[config.mk]
export PLATFORM = asap7
export DESIGN_NAME = intr_ctrl_flat
export DESIGN_NICKNAME = d
export VERILOG_FILES = /design/src/rtl/intr_ctrl_if.sv /design/src/rtl/intr_ctrl.sv /design/src/flat_wrapper.sv
export SDC_FILE = /design/constraint.sdc
export NUM_CORES = 1
export LEC_CHECK = 0
export BUFFER_PORTS_ARGS = -buffer_cell BUFx4_ASAP7_75t_R
export CORE_MARGIN = 1
export CORE_UTILIZATION = 40
export CORNER = TC
export DETAILED_ROUTE_END_ITERATION = 7
export GPL_ROUTABILITY_DRIVEN = 0
export HOLD_SLACK_MARGIN = 5.0
export PLACE_DENSITY_LB_ADDON = 0.3
export SLEW_MARGIN = 40
export SYNTH_ARGS = -nofsm -noshare
export SYNTH_HDL_FRONTEND = slang
export SYNTH_SLANG_ARGS = --single-unit
[constraint.sdc]
# times in ps, capacitances in fF
create_clock -name CLK -period 470 [get_ports CLK]
set_clock_uncertainty 10 [all_clocks]
set_input_delay 0 -clock CLK [delete_from_list [all_inputs] [get_ports CLK]]
set_output_delay 0 -clock CLK [all_outputs]
set_load 0.5 [all_outputs]
[src/rtl/intr_ctrl_if.sv]
// Bus bundle between the interrupt controller and its MCU-side master.
// Handshake: the controller raises INTR with a stable INTR_ID; the master
// answers with ACK, which is honoured only on a clock edge where INTR=1.
// INTR then drops for at least two cycles before the next request.
// STATE is a debug view of the controller FSM encoding.
interface intr_ctrl_if #(
  parameter int NUM_CH = 8,
  parameter int ID_W   = $clog2(NUM_CH)
);
  logic [NUM_CH-1:0] IRQ;
  logic              MASK_WE;
  logic [NUM_CH-1:0] MASK_IN;
  logic              ACK;
  logic              INTR;
  logic [ID_W-1:0]   INTR_ID;
  logic [NUM_CH-1:0] PENDING;
  logic [NUM_CH-1:0] MASK;
  logic [1:0]        STATE;

  modport master (
    output IRQ, MASK_WE, MASK_IN, ACK,
    input  INTR, INTR_ID, PENDING, MASK, STATE
  );

  modport slave (
    input  IRQ, MASK_WE, MASK_IN, ACK,
    output INTR, INTR_ID, PENDING, MASK, STATE
  );
endinterface

[src/rtl/intr_ctrl.sv]
// Fixed-priority interrupt controller: rising-edge request latching,
// per-channel mask, one request presented at a time to the MCU.
// Optional macro INTR_CTRL_SYNC_EN adds a 2-flop synchronizer on every IRQ
// line ahead of edge detection (two extra cycles of latency).
module intr_ctrl #(
  parameter int NUM_CH = 8,
  parameter int ID_W   = $clog2(NUM_CH)
) (
  input  logic        CLK,
  input  logic        RST,
  intr_ctrl_if.slave  bus
);

  typedef enum logic [1:0] {
    ST_IDLE = 2'd0,
    ST_REQ  = 2'd1,
    ST_HOLD = 2'd2
  } state_t;

  state_t            r_state;
  logic              r_intr;
  logic [ID_W-1:0]   r_intr_id;
  logic [NUM_CH-1:0] r_pending;
  logic [NUM_CH-1:0] r_mask;
  logic [NUM_CH-1:0] r_irq_hist;

  logic [NUM_CH-1:0] w_irq_s;
  logic              w_hist_en;
  logic [NUM_CH-1:0] w_edge;
  logic [NUM_CH-1:0] w_ack_clr;
  logic [NUM_CH-1:0] w_req;
  logic [ID_W-1:0]   w_winner;

`ifdef INTR_CTRL_SYNC_EN
  logic [NUM_CH-1:0] r_sync1;
  logic [NUM_CH-1:0] r_sync2;
  logic [1:0]        r_sync_vld;

  // Two-stage synchronizer; r_sync_vld marks when r_sync2 carries real
  // line values so the history stays all-ones until then (a line held high
  // through reset is not mistaken for an edge).
  always_ff @(posedge CLK or posedge RST) begin
    if (RST) begin
      r_sync1    <= '0;
      r_sync2    <= '0;
      r_sync_vld <= '0;
    end else begin
      r_sync1    <= bus.IRQ;
      r_sync2    <= r_sync1;
      r_sync_vld <= {r_sync_vld[0], 1'b1};
    end
  end

  assign w_irq_s   = r_sync2;
  assign w_hist_en = r_sync_vld[1];
`else
  assign w_irq_s   = bus.IRQ;
  assign w_hist_en = 1'b1;
`endif

  // Edge-detect history; all-ones at reset so lines already high are ignored.
  always_ff @(posedge CLK or posedge RST) begin
    if (RST) begin
      r_irq_hist <= '1;
    end else if (w_hist_en) begin
      r_irq_hist <= w_irq_s;
    end
  end

  assign w_edge = w_irq_s & ~r_irq_hist;

  // One-hot clear of the presented channel when the MCU acknowledges in REQ.
  always_comb begin
    w_ack_clr = '0;
    if (r_state == ST_REQ && bus.ACK) begin
      w_ack_clr[r_intr_id] = 1'b1;
    end
  end

  // Pending latches: a new edge wins over a same-cycle acknowledge clear.
  always_ff @(posedge CLK or posedge RST) begin
    if (RST) begin
      r_pending <= '0;
    end else begin
      r_pending <= (r_pending & ~w_ack_clr) | w_edge;
    end
  end

  // Mask register; all channels disabled out of reset.
  always_ff @(posedge CLK or posedge RST) begin
    if (RST) begin
      r_mask <= '1;
    end else if (bus.MASK_WE) begin
      r_mask <= bus.MASK_IN;
    end
  end

  assign w_req = r_pending & ~r_mask;

  // Fixed priority: lowest index wins, so scan downward and let it overwrite.
  always_comb begin
    w_winner = '0;
    for (int i = NUM_CH - 1; i >= 0; i--) begin
      if (w_req[i]) begin
        w_winner = ID_W'(i);
      end
    end
  end

  // Presentation FSM; INTR and INTR_ID are registered here only.
  always_ff @(posedge CLK or posedge RST) begin
    if (RST) begin
      r_state   <= ST_IDLE;
      r_intr    <= 1'b0;
      r_intr_id <= '0;
    end else begin
      case (r_state)
        ST_IDLE: begin
          if (|w_req) begin
            r_intr_id <= w_winner;
            r_intr    <= 1'b1;
            r_state   <= ST_REQ;
          end
        end
        ST_REQ: begin
          if (bus.ACK) begin
            r_intr  <= 1'b0;
            r_state <= ST_HOLD;
          end
        end
        ST_HOLD: begin
          r_intr  <= 1'b0;
          r_state <= ST_IDLE;
        end
        default: begin
          r_intr  <= 1'b0;
          r_state <= ST_IDLE;
        end
      endcase
    end
  end

  assign bus.INTR    = r_intr;
  assign bus.INTR_ID = r_intr_id;
  assign bus.PENDING = r_pending;
  assign bus.MASK    = r_mask;
  assign bus.STATE   = r_state;

endmodule

[src/flat_wrapper.sv]
// flat-port wrapper written by rule: the top's interface ports become plain ports
module intr_ctrl_flat 
#(
  parameter int NUM_CH = 8,
  parameter int ID_W   = $clog2(NUM_CH)
)
  (CLK, RST, bus_IRQ, bus_MASK_WE, bus_MASK_IN, bus_ACK, bus_INTR, bus_INTR_ID, bus_PENDING, bus_MASK, bus_STATE);
  intr_ctrl_if #(.NUM_CH(NUM_CH), .ID_W(ID_W)) bus_i ();
  input  logic CLK;
  input  logic RST;
  input wire logic [$bits(bus_i.IRQ)-1:0] bus_IRQ;
  input wire logic [$bits(bus_i.MASK_WE)-1:0] bus_MASK_WE;
  input wire logic [$bits(bus_i.MASK_IN)-1:0] bus_MASK_IN;
  input wire logic [$bits(bus_i.ACK)-1:0] bus_ACK;
  output wire logic [$bits(bus_i.INTR)-1:0] bus_INTR;
  output wire logic [$bits(bus_i.INTR_ID)-1:0] bus_INTR_ID;
  output wire logic [$bits(bus_i.PENDING)-1:0] bus_PENDING;
  output wire logic [$bits(bus_i.MASK)-1:0] bus_MASK;
  output wire logic [$bits(bus_i.STATE)-1:0] bus_STATE;
  assign bus_i.IRQ = bus_IRQ;
  assign bus_i.MASK_WE = bus_MASK_WE;
  assign bus_i.MASK_IN = bus_MASK_IN;
  assign bus_i.ACK = bus_ACK;
  assign bus_INTR = bus_i.INTR;
  assign bus_INTR_ID = bus_i.INTR_ID;
  assign bus_PENDING = bus_i.PENDING;
  assign bus_MASK = bus_i.MASK;
  assign bus_STATE = bus_i.STATE;
  intr_ctrl #(.NUM_CH(NUM_CH), .ID_W(ID_W)) u_core (.CLK(CLK), .RST(RST), .bus(bus_i));
endmodule
==> key figures, run 1 <==
Outcome
  • Status: finished, final reports clean

Critical path
  • Crit-path slowest cell: DFFASRHQNx1
  • Crit path capture: u_core.bus.INTR_ID[0]$_DFFE_PP0P_
  • Crit path launch: u_core.bus.PENDING[2]$_DFF_PP0_
  • Worst R2R End: u_core.bus.INTR_ID[0]$_DFFE_PP0P_
  • Worst Path Required: 493 ps
  • Worst setup SP type: flip-flop
  • Worst r2r src: u_core.bus.PENDING[2]$_DFF_PP0_
  • Worst Path Max Fanout: 4
  • CP Capture Type: flip-flop
  • Critical path, cell by cell: INVx4, AO22x2, OR4x1, NAND2x2, OA21x2
  • Reg2reg path depth: 5
  • R2R setup slack: around 220 ps
  • CP arrival: 269 ps
  • Slowest cell delay on critical path: 83 ps
  • CP Class: flip-flop to flip-flop

Logic synthesis
  • Mean Syn Cell Area: 0.152 um^2
  • Share of the synthesized area in the top cell type: 0.570
  • Sequential share of the synthesized area: 0.570
  • Netlist Area Pre-Place: between 15 and 20 um^2
  • Cells after Synth: 127
  • Synth area leaders: DFFASRHQNx1 (57%), AO21x1 (5.4%), OA21x2 (5.3%)
  • Synth warn: 1
  • Yosys reg bits: 29
  • Synth cell types: 24
  • Yosys top cell by area: DFFASRHQNx1

CTS
  • CTS buffer count: 5
  • CTS tree: done
  • H-tree depth reported by CTS: 2
  • Setup bufs post-CTS: 0
  • CTS clk-pin slew, worst paths: 33 ps
  • Sinks on Clock Net: 29
  • Latest clock arrival within the worst-skew pair: about 52 ps
  • Clk buf depth: 2
  • Root buf cell: BUFx2

STA
  • Final Cycle Share: 0.522
  • Unrepaired setup endpoints after global routing: no
  • Worst Hold Margin: 10.3 ps
  • Final Hold Vio Count: 0
  • Post-layout min period: between 200 and 250 ps
  • Setup violators final: 0
  • Max Clk Rate: 4070 MHz
  • Worst-margin pin slew: 113 ps
  • Max_slew headroom: 0.648
  • Max-slew violations: 0
  • Setup TNS: 0 ps

Final layout
  • Utilization after layout: 0.693
  • Most common cell after layout, fill and taps aside: BUFx2
  • # diodes: 0
  • Leading cell types in the layout, fill and taps excluded: BUFx2 (82), BUFx4 (41), DFFASRHQNx1 (29), TIEHIx1 (29), INVx1 (21)
  • Reg area: about 11 um^2
  • Nets: 298
  • Area growth from synthesis to layout: 67.7%
  • Area of the multi-input gates: 6.47 um^2
  • Share of layout cells above drive strength 1: 0.566
  • Cell area after layout: between 30 and 40 um^2
  • Fillers: 249

Power and ir drop
  • Pwr Density: 8320 nW/um^2
  • Clock group share of total power: 0.175
  • Sw power: between 90 and 100 uW
  • Sequential Power Share: 0.391
  • Cell-internal power: 174 uW
  • Pleak: 24.4 nW
  • Peak supply drop: 1.98 mV
  • Logic pwr share: 0.433
  • Sw Share: 0.353

Placement
  • Placed cell area: about 26 um^2
  • HPWL after detailed placement: 312 um
  • PortBufs: 41

Route
  • Final WL: 476 um
  • TritonRoute pass-1 iters: 3
  • Routed len/inst: 1.45 um
  • Initial drt markers: 32
  • DR vias/cell: between 5 and 6
  • DR vias: 1776
  • DRC errors left: 0
  • Antenna Nets Post-Route: 0

Die
  • CORE AREA: 46.7 um^2
  • IO Pins: 42
  • Die H: 8.94 um
  • # rows: 25
  • Initial Util: 0.413
  • Die ar.: around 80 um^2
  • Die outline width: just under 9 um

Global route
  • Largest net degree at the start of global routing: 30
  • Overall routing resource usage: 0.0790
  • Vias in the first global route: 1772
  • First-pass GRT wire length: 769 um
  • Global route overflow: 0

Run
  • Number of max-cap violations: 0

Worst hold path
  • HP Class: input port to async pin
## per-stage QoR
stage | power [mW] | std cells | setup slack, ps
floorplan | 0.172 | 155 | 242
global placement | 0.210 | 244 | 239
detailed placement | 0.211 | 244 | 234
CTS | 0.269 | 329 | 225
global route | 0.279 | 329 | 218
finish | 0.269 | 329 | 224
## cell type report
type / count / share of cell area
clock buffer: 6 / 0.0167
multi-input combinational: 63 / 0.200
timing repair buffer: 119 / 0.306
clock inverter: 2 / 0.00496
sequential: 29 / 0.340
inverter: 31 / 0.0482
tap: 50 / 0.0451
tie: 29 / 0.0392
## power by group through the flow
stage	combinational, mW	sequential, mW	clock [mW]
after CTS	0.116	0.105	0.0475
final	0.117	0.105	0.0472
after detailed placement	0.104	0.107	0
after global routing	0.122	0.107	0.0504
after global placement	0.103	0.107	0
after floorplan	0.0673	0.105	0
## flip-flops by register name (all words and copies together) (netlist names)
name,flops
u_core.r_irq_hist,8
u_core.bus.STATE,2
u_core.bus.INTR_ID,3
u_core.bus.MASK,8
u_core.bus.PENDING,8
## how the worst min path moves through the flow
| stage | end | from | slack (ps) | cells past startpoint |
|---|---|---|---|---|
| 4_1_cts | u_core.r_irq_hist[5]$_DFF_PP1_ | bus_IRQ[5] | 9 | 5 |
| 5_1_grt | u_core.r_irq_hist[6]$_DFF_PP1_ | bus_IRQ[6] | 6 | 5 |
| 3_5_place_dp | u_core.r_irq_hist[5]$_DFF_PP1_ | bus_IRQ[5] | 3 | 1 |
| 3_3_place_gp | u_core.r_irq_hist[3]$_DFF_PP1_ | bus_IRQ[3] | 3 | 1 |
| 6_report | u_core.bus.STATE[1]$_DFFE_PP0P_ | RST | 10 | 5 |
| 2_1_floorplan | u_core.r_irq_hist[0]$_DFF_PP1_ | bus_IRQ[0] | -20 | 0 |
## what timing repair did
| item | in CTS | in global routing |
|---|---|---|
| hold endpoints to repair | 55 | 0 |
| hold buffers | 77 | 0 |
| gates resized for setup | 0 | 0 |
## metal layers
layer	GRT usage	share of wire	vias to the layer above	wire length, um
M1	-	-	678	-
M2	0.137	0.30	960	145
M3	0.175	0.54	112	256
M4	0.0446	0.11	26	54
M5	0.0291	0.042	0	20
M6	0	0	0	0
M7	0	0	-	0
## logic make-up (layout without fill, tap and decap cells)
| group | count (synthesis) | in the layout | synth area share |
|---|---|---|---|
| AO/OA/AOI/OAI | 39 | 39 | 0.221 |
| flip-flops | 29 | 29 | 0.570 |
| AND/OR/NAND/NOR | 24 | 24 | 0.114 |
| other | 1 | 29 | 0.00227 |
| buffers and inverters | 34 | 158 | 0.0922 |
## cell usage after synthesis (all sizes together)
library cell / number
INV: 31
OA222: 1
AND2: 3
OAI21: 1
OR4: 1
AND4: 2
DFFASRHQN: 29
AO22: 5
OA21: 10
BUF: 3
AND3: 3
AOI22: 1
NOR2: 3
OA211: 2
NAND2: 11
OR3: 1
AOI21: 7
TIEHI: 1
AO21: 12
## critical path: cells and delay by family (launching register included)
kind / cells / cell delay, ps
flip-flops: 1 / 83
AND/OR/NAND/NOR: 2 / 65
AO/OA/AOI/OAI: 2 / 57
buffers and inverters: 1 / 11
Power figures use the tool's default switching activity.
==> run 2, diff against run 1 <==
Clock period 470 ps to 250 ps, I/O delays scaled along.
==> key figures, run 2 (synthesis gave the netlist of run 1 again) <==
Outcome
  • Status: finished, final reports clean

Route
  • DRC errors left: 0
  • DR vias/cell: 5.11
  • Antenna Nets Post-Route: 0
  • Initial drt markers: 43
  • Routed len/inst: 1.40 um
  • Final WL: 457 um
  • DR vias: roughly 1.7k
  • TritonRoute pass-1 iters: 2

CTS
  • CTS buffer count: 5
  • CTS tree: done
  • H-tree depth reported by CTS: 2
  • CTS Hold Bufs: between 70 and 80
  • Clk buf depth: 2
  • Latest clock arrival within the worst-skew pair: between 40 and 50 ps
  • Post-CTS Resized: 0
  • Setup bufs post-CTS: 0
  • Root buf cell: BUFx2
  • CTS clk-pin slew, worst paths: around 28 ps
  • Sinks on Clock Net: 29

Worst hold path
  • HP Class: input port to async pin

Critical path
  • Worst setup SP type: flip-flop
  • CP Class: flip-flop to flip-flop
  • Crit-path slowest cell: DFFASRHQNx1
  • CP Capture Type: flip-flop
  • Slowest cell delay on critical path: 76 ps
  • Worst Path Max Fanout: 3
  • R2R setup slack: approximately 9.6 ps
  • CP arrival: 263 ps
  • Critical path, cell by cell: INVx3, AO22x2, OR4x1, NAND2x2, OA21x2
  • Worst Path Required: 273 ps

Final layout
  • Cell area after layout: 32.4 um^2
  • Leading cell types in the layout, fill and taps excluded: BUFx2 (77), BUFx4 (41), DFFASRHQNx1 (29), TIEHIx1 (29), INVx1 (21)
  • Fillers: 239
  • Utilization after layout: 0.694
  • Share of layout cells above drive strength 1: 0.563
  • # diodes: 0
  • Most common cell after layout, fill and taps aside: BUFx2
  • Area growth from synthesis to layout: 68.0%
  • Nets: 296

Die
  • IO Pins: 42
  • Die H: approximately 8.9 um
  • CORE AREA: between 40 and 50 um^2
  • # rows: 25
  • Die outline width: between 8 and 9 um
  • Die ar.: 80.0 um^2
  • Initial Util: 0.413

STA
  • Final Cycle Share: 0.962
  • Setup TNS: 0 ps
  • Max_slew headroom: 0.661
  • Max Clk Rate: 4160 MHz
  • Max-slew violations: 0
  • Unrepaired setup endpoints after global routing: no
  • Post-layout min period: ~240 ps
  • Worst-margin pin slew: 108 ps
  • Setup violators final: 0
  • Final Hold Vio Count: 0

Power and ir drop
  • Peak supply drop: a little under 4 mV
  • Pleak: 24.9 nW
  • Pwr Density: 16300 nW/um^2

Placement
  • Placed cell area: 26.4 um^2
  • HPWL after detailed placement: 321 um
  • PortBufs: about 40

Global route
  • Largest net degree at the start of global routing: 30
  • Global route overflow: 0
  • Vias in the first global route: roughly 1.8k
  • First-pass GRT wire length: 749 um
  • Overall routing resource usage: 0.0758

Run
  • Number of max-cap violations: 0
[run 2: cell types whose count changed in the layout (fill, tap and decap cells not counted), sizes merged]
cell and change:
INV -2
[run 2: final timing paths]
| kind | from | endpoint | cells past startpoint |
|---|---|---|---|
| min | RST | u_core.bus.STATE[1]$_DFFE_PP0P_ | 5 |
| min reg2reg | u_core.r_irq_hist[3]$_DFF_PP1_ | u_core.bus.PENDING[3]$_DFF_PP0_ | 1 |
| max | u_core.bus.PENDING[0]$_DFF_PP0_ | u_core.bus.INTR_ID[0]$_DFFE_PP0P_ | 5 |
| max in group asynchronous | RST | u_core.bus.MASK[5]$_DFFE_PP1P_ | 5 |
| min in group CLK | bus_IRQ[6] | u_core.r_irq_hist[6]$_DFF_PP1_ | 5 |
| max reg2reg | u_core.bus.PENDING[0]$_DFF_PP0_ | u_core.bus.INTR_ID[0]$_DFFE_PP0P_ | 5 |
[run 2: critical path, delay by kind of cell (launching register included)]
family	cells	cell delay [ps]
AOI/OAI and AO/OA	2	55
and+or+nand+nor	2	69
buffers and inverters	1	14
DFF	1	76
[run 2: layout make-up]
| class | count | area, um^2 | share of cell area |
|---|---|---|---|
| clock buffers | 8 | 0.846 | 0.0261 |
| multi-input cells | 63 | 6.47 | 0.200 |
| tie cells | 29 | 1.27 | 0.0392 |
| well taps | 50 | 1.46 | 0.0450 |
| inverters | 31 | 1.56 | 0.0482 |
| repair buffers | 117 | 9.80 | 0.302 |
| flip-flops and latches | 29 | 11.0 | 0.339 |
[run 2: per-layer routing]
layer  vias to the layer above  routed length (um)  track usage  part of all wire
M7                           -                   0            0                 0
M6                           0                   0            0                 0
M5                           0                  19       0.0275             0.042
M4                          25                  48       0.0383              0.11
M3                          93                 244        0.166              0.53
M2                         880                 144        0.137              0.32
M1                         674                   -            -                 -
[run 2: where the power goes]
group | switching [mW] | total [mW] | internal [mW]
clock network | 0.0465 | 0.104 | 0.0575
registers | 0.0342 | 0.197 | 0.163
logic | 0.0936 | 0.226 | 0.132
[run 2: through the flow]
stage / total power [mW] / instances / setup WS, ps / hold WS [ps]
floorplan: 0.324 / 155 / 22.1 / -20.4
global placement: 0.402 / 248 / 22.7 / 3.19
detailed placement: 0.405 / 248 / 15.0 / 3.21
CTS: 0.528 / 327 / 11.6 / 12.0
global route: 0.544 / 327 / 8.48 / 10.5
finish: 0.527 / 327 / 9.61 / 12.1
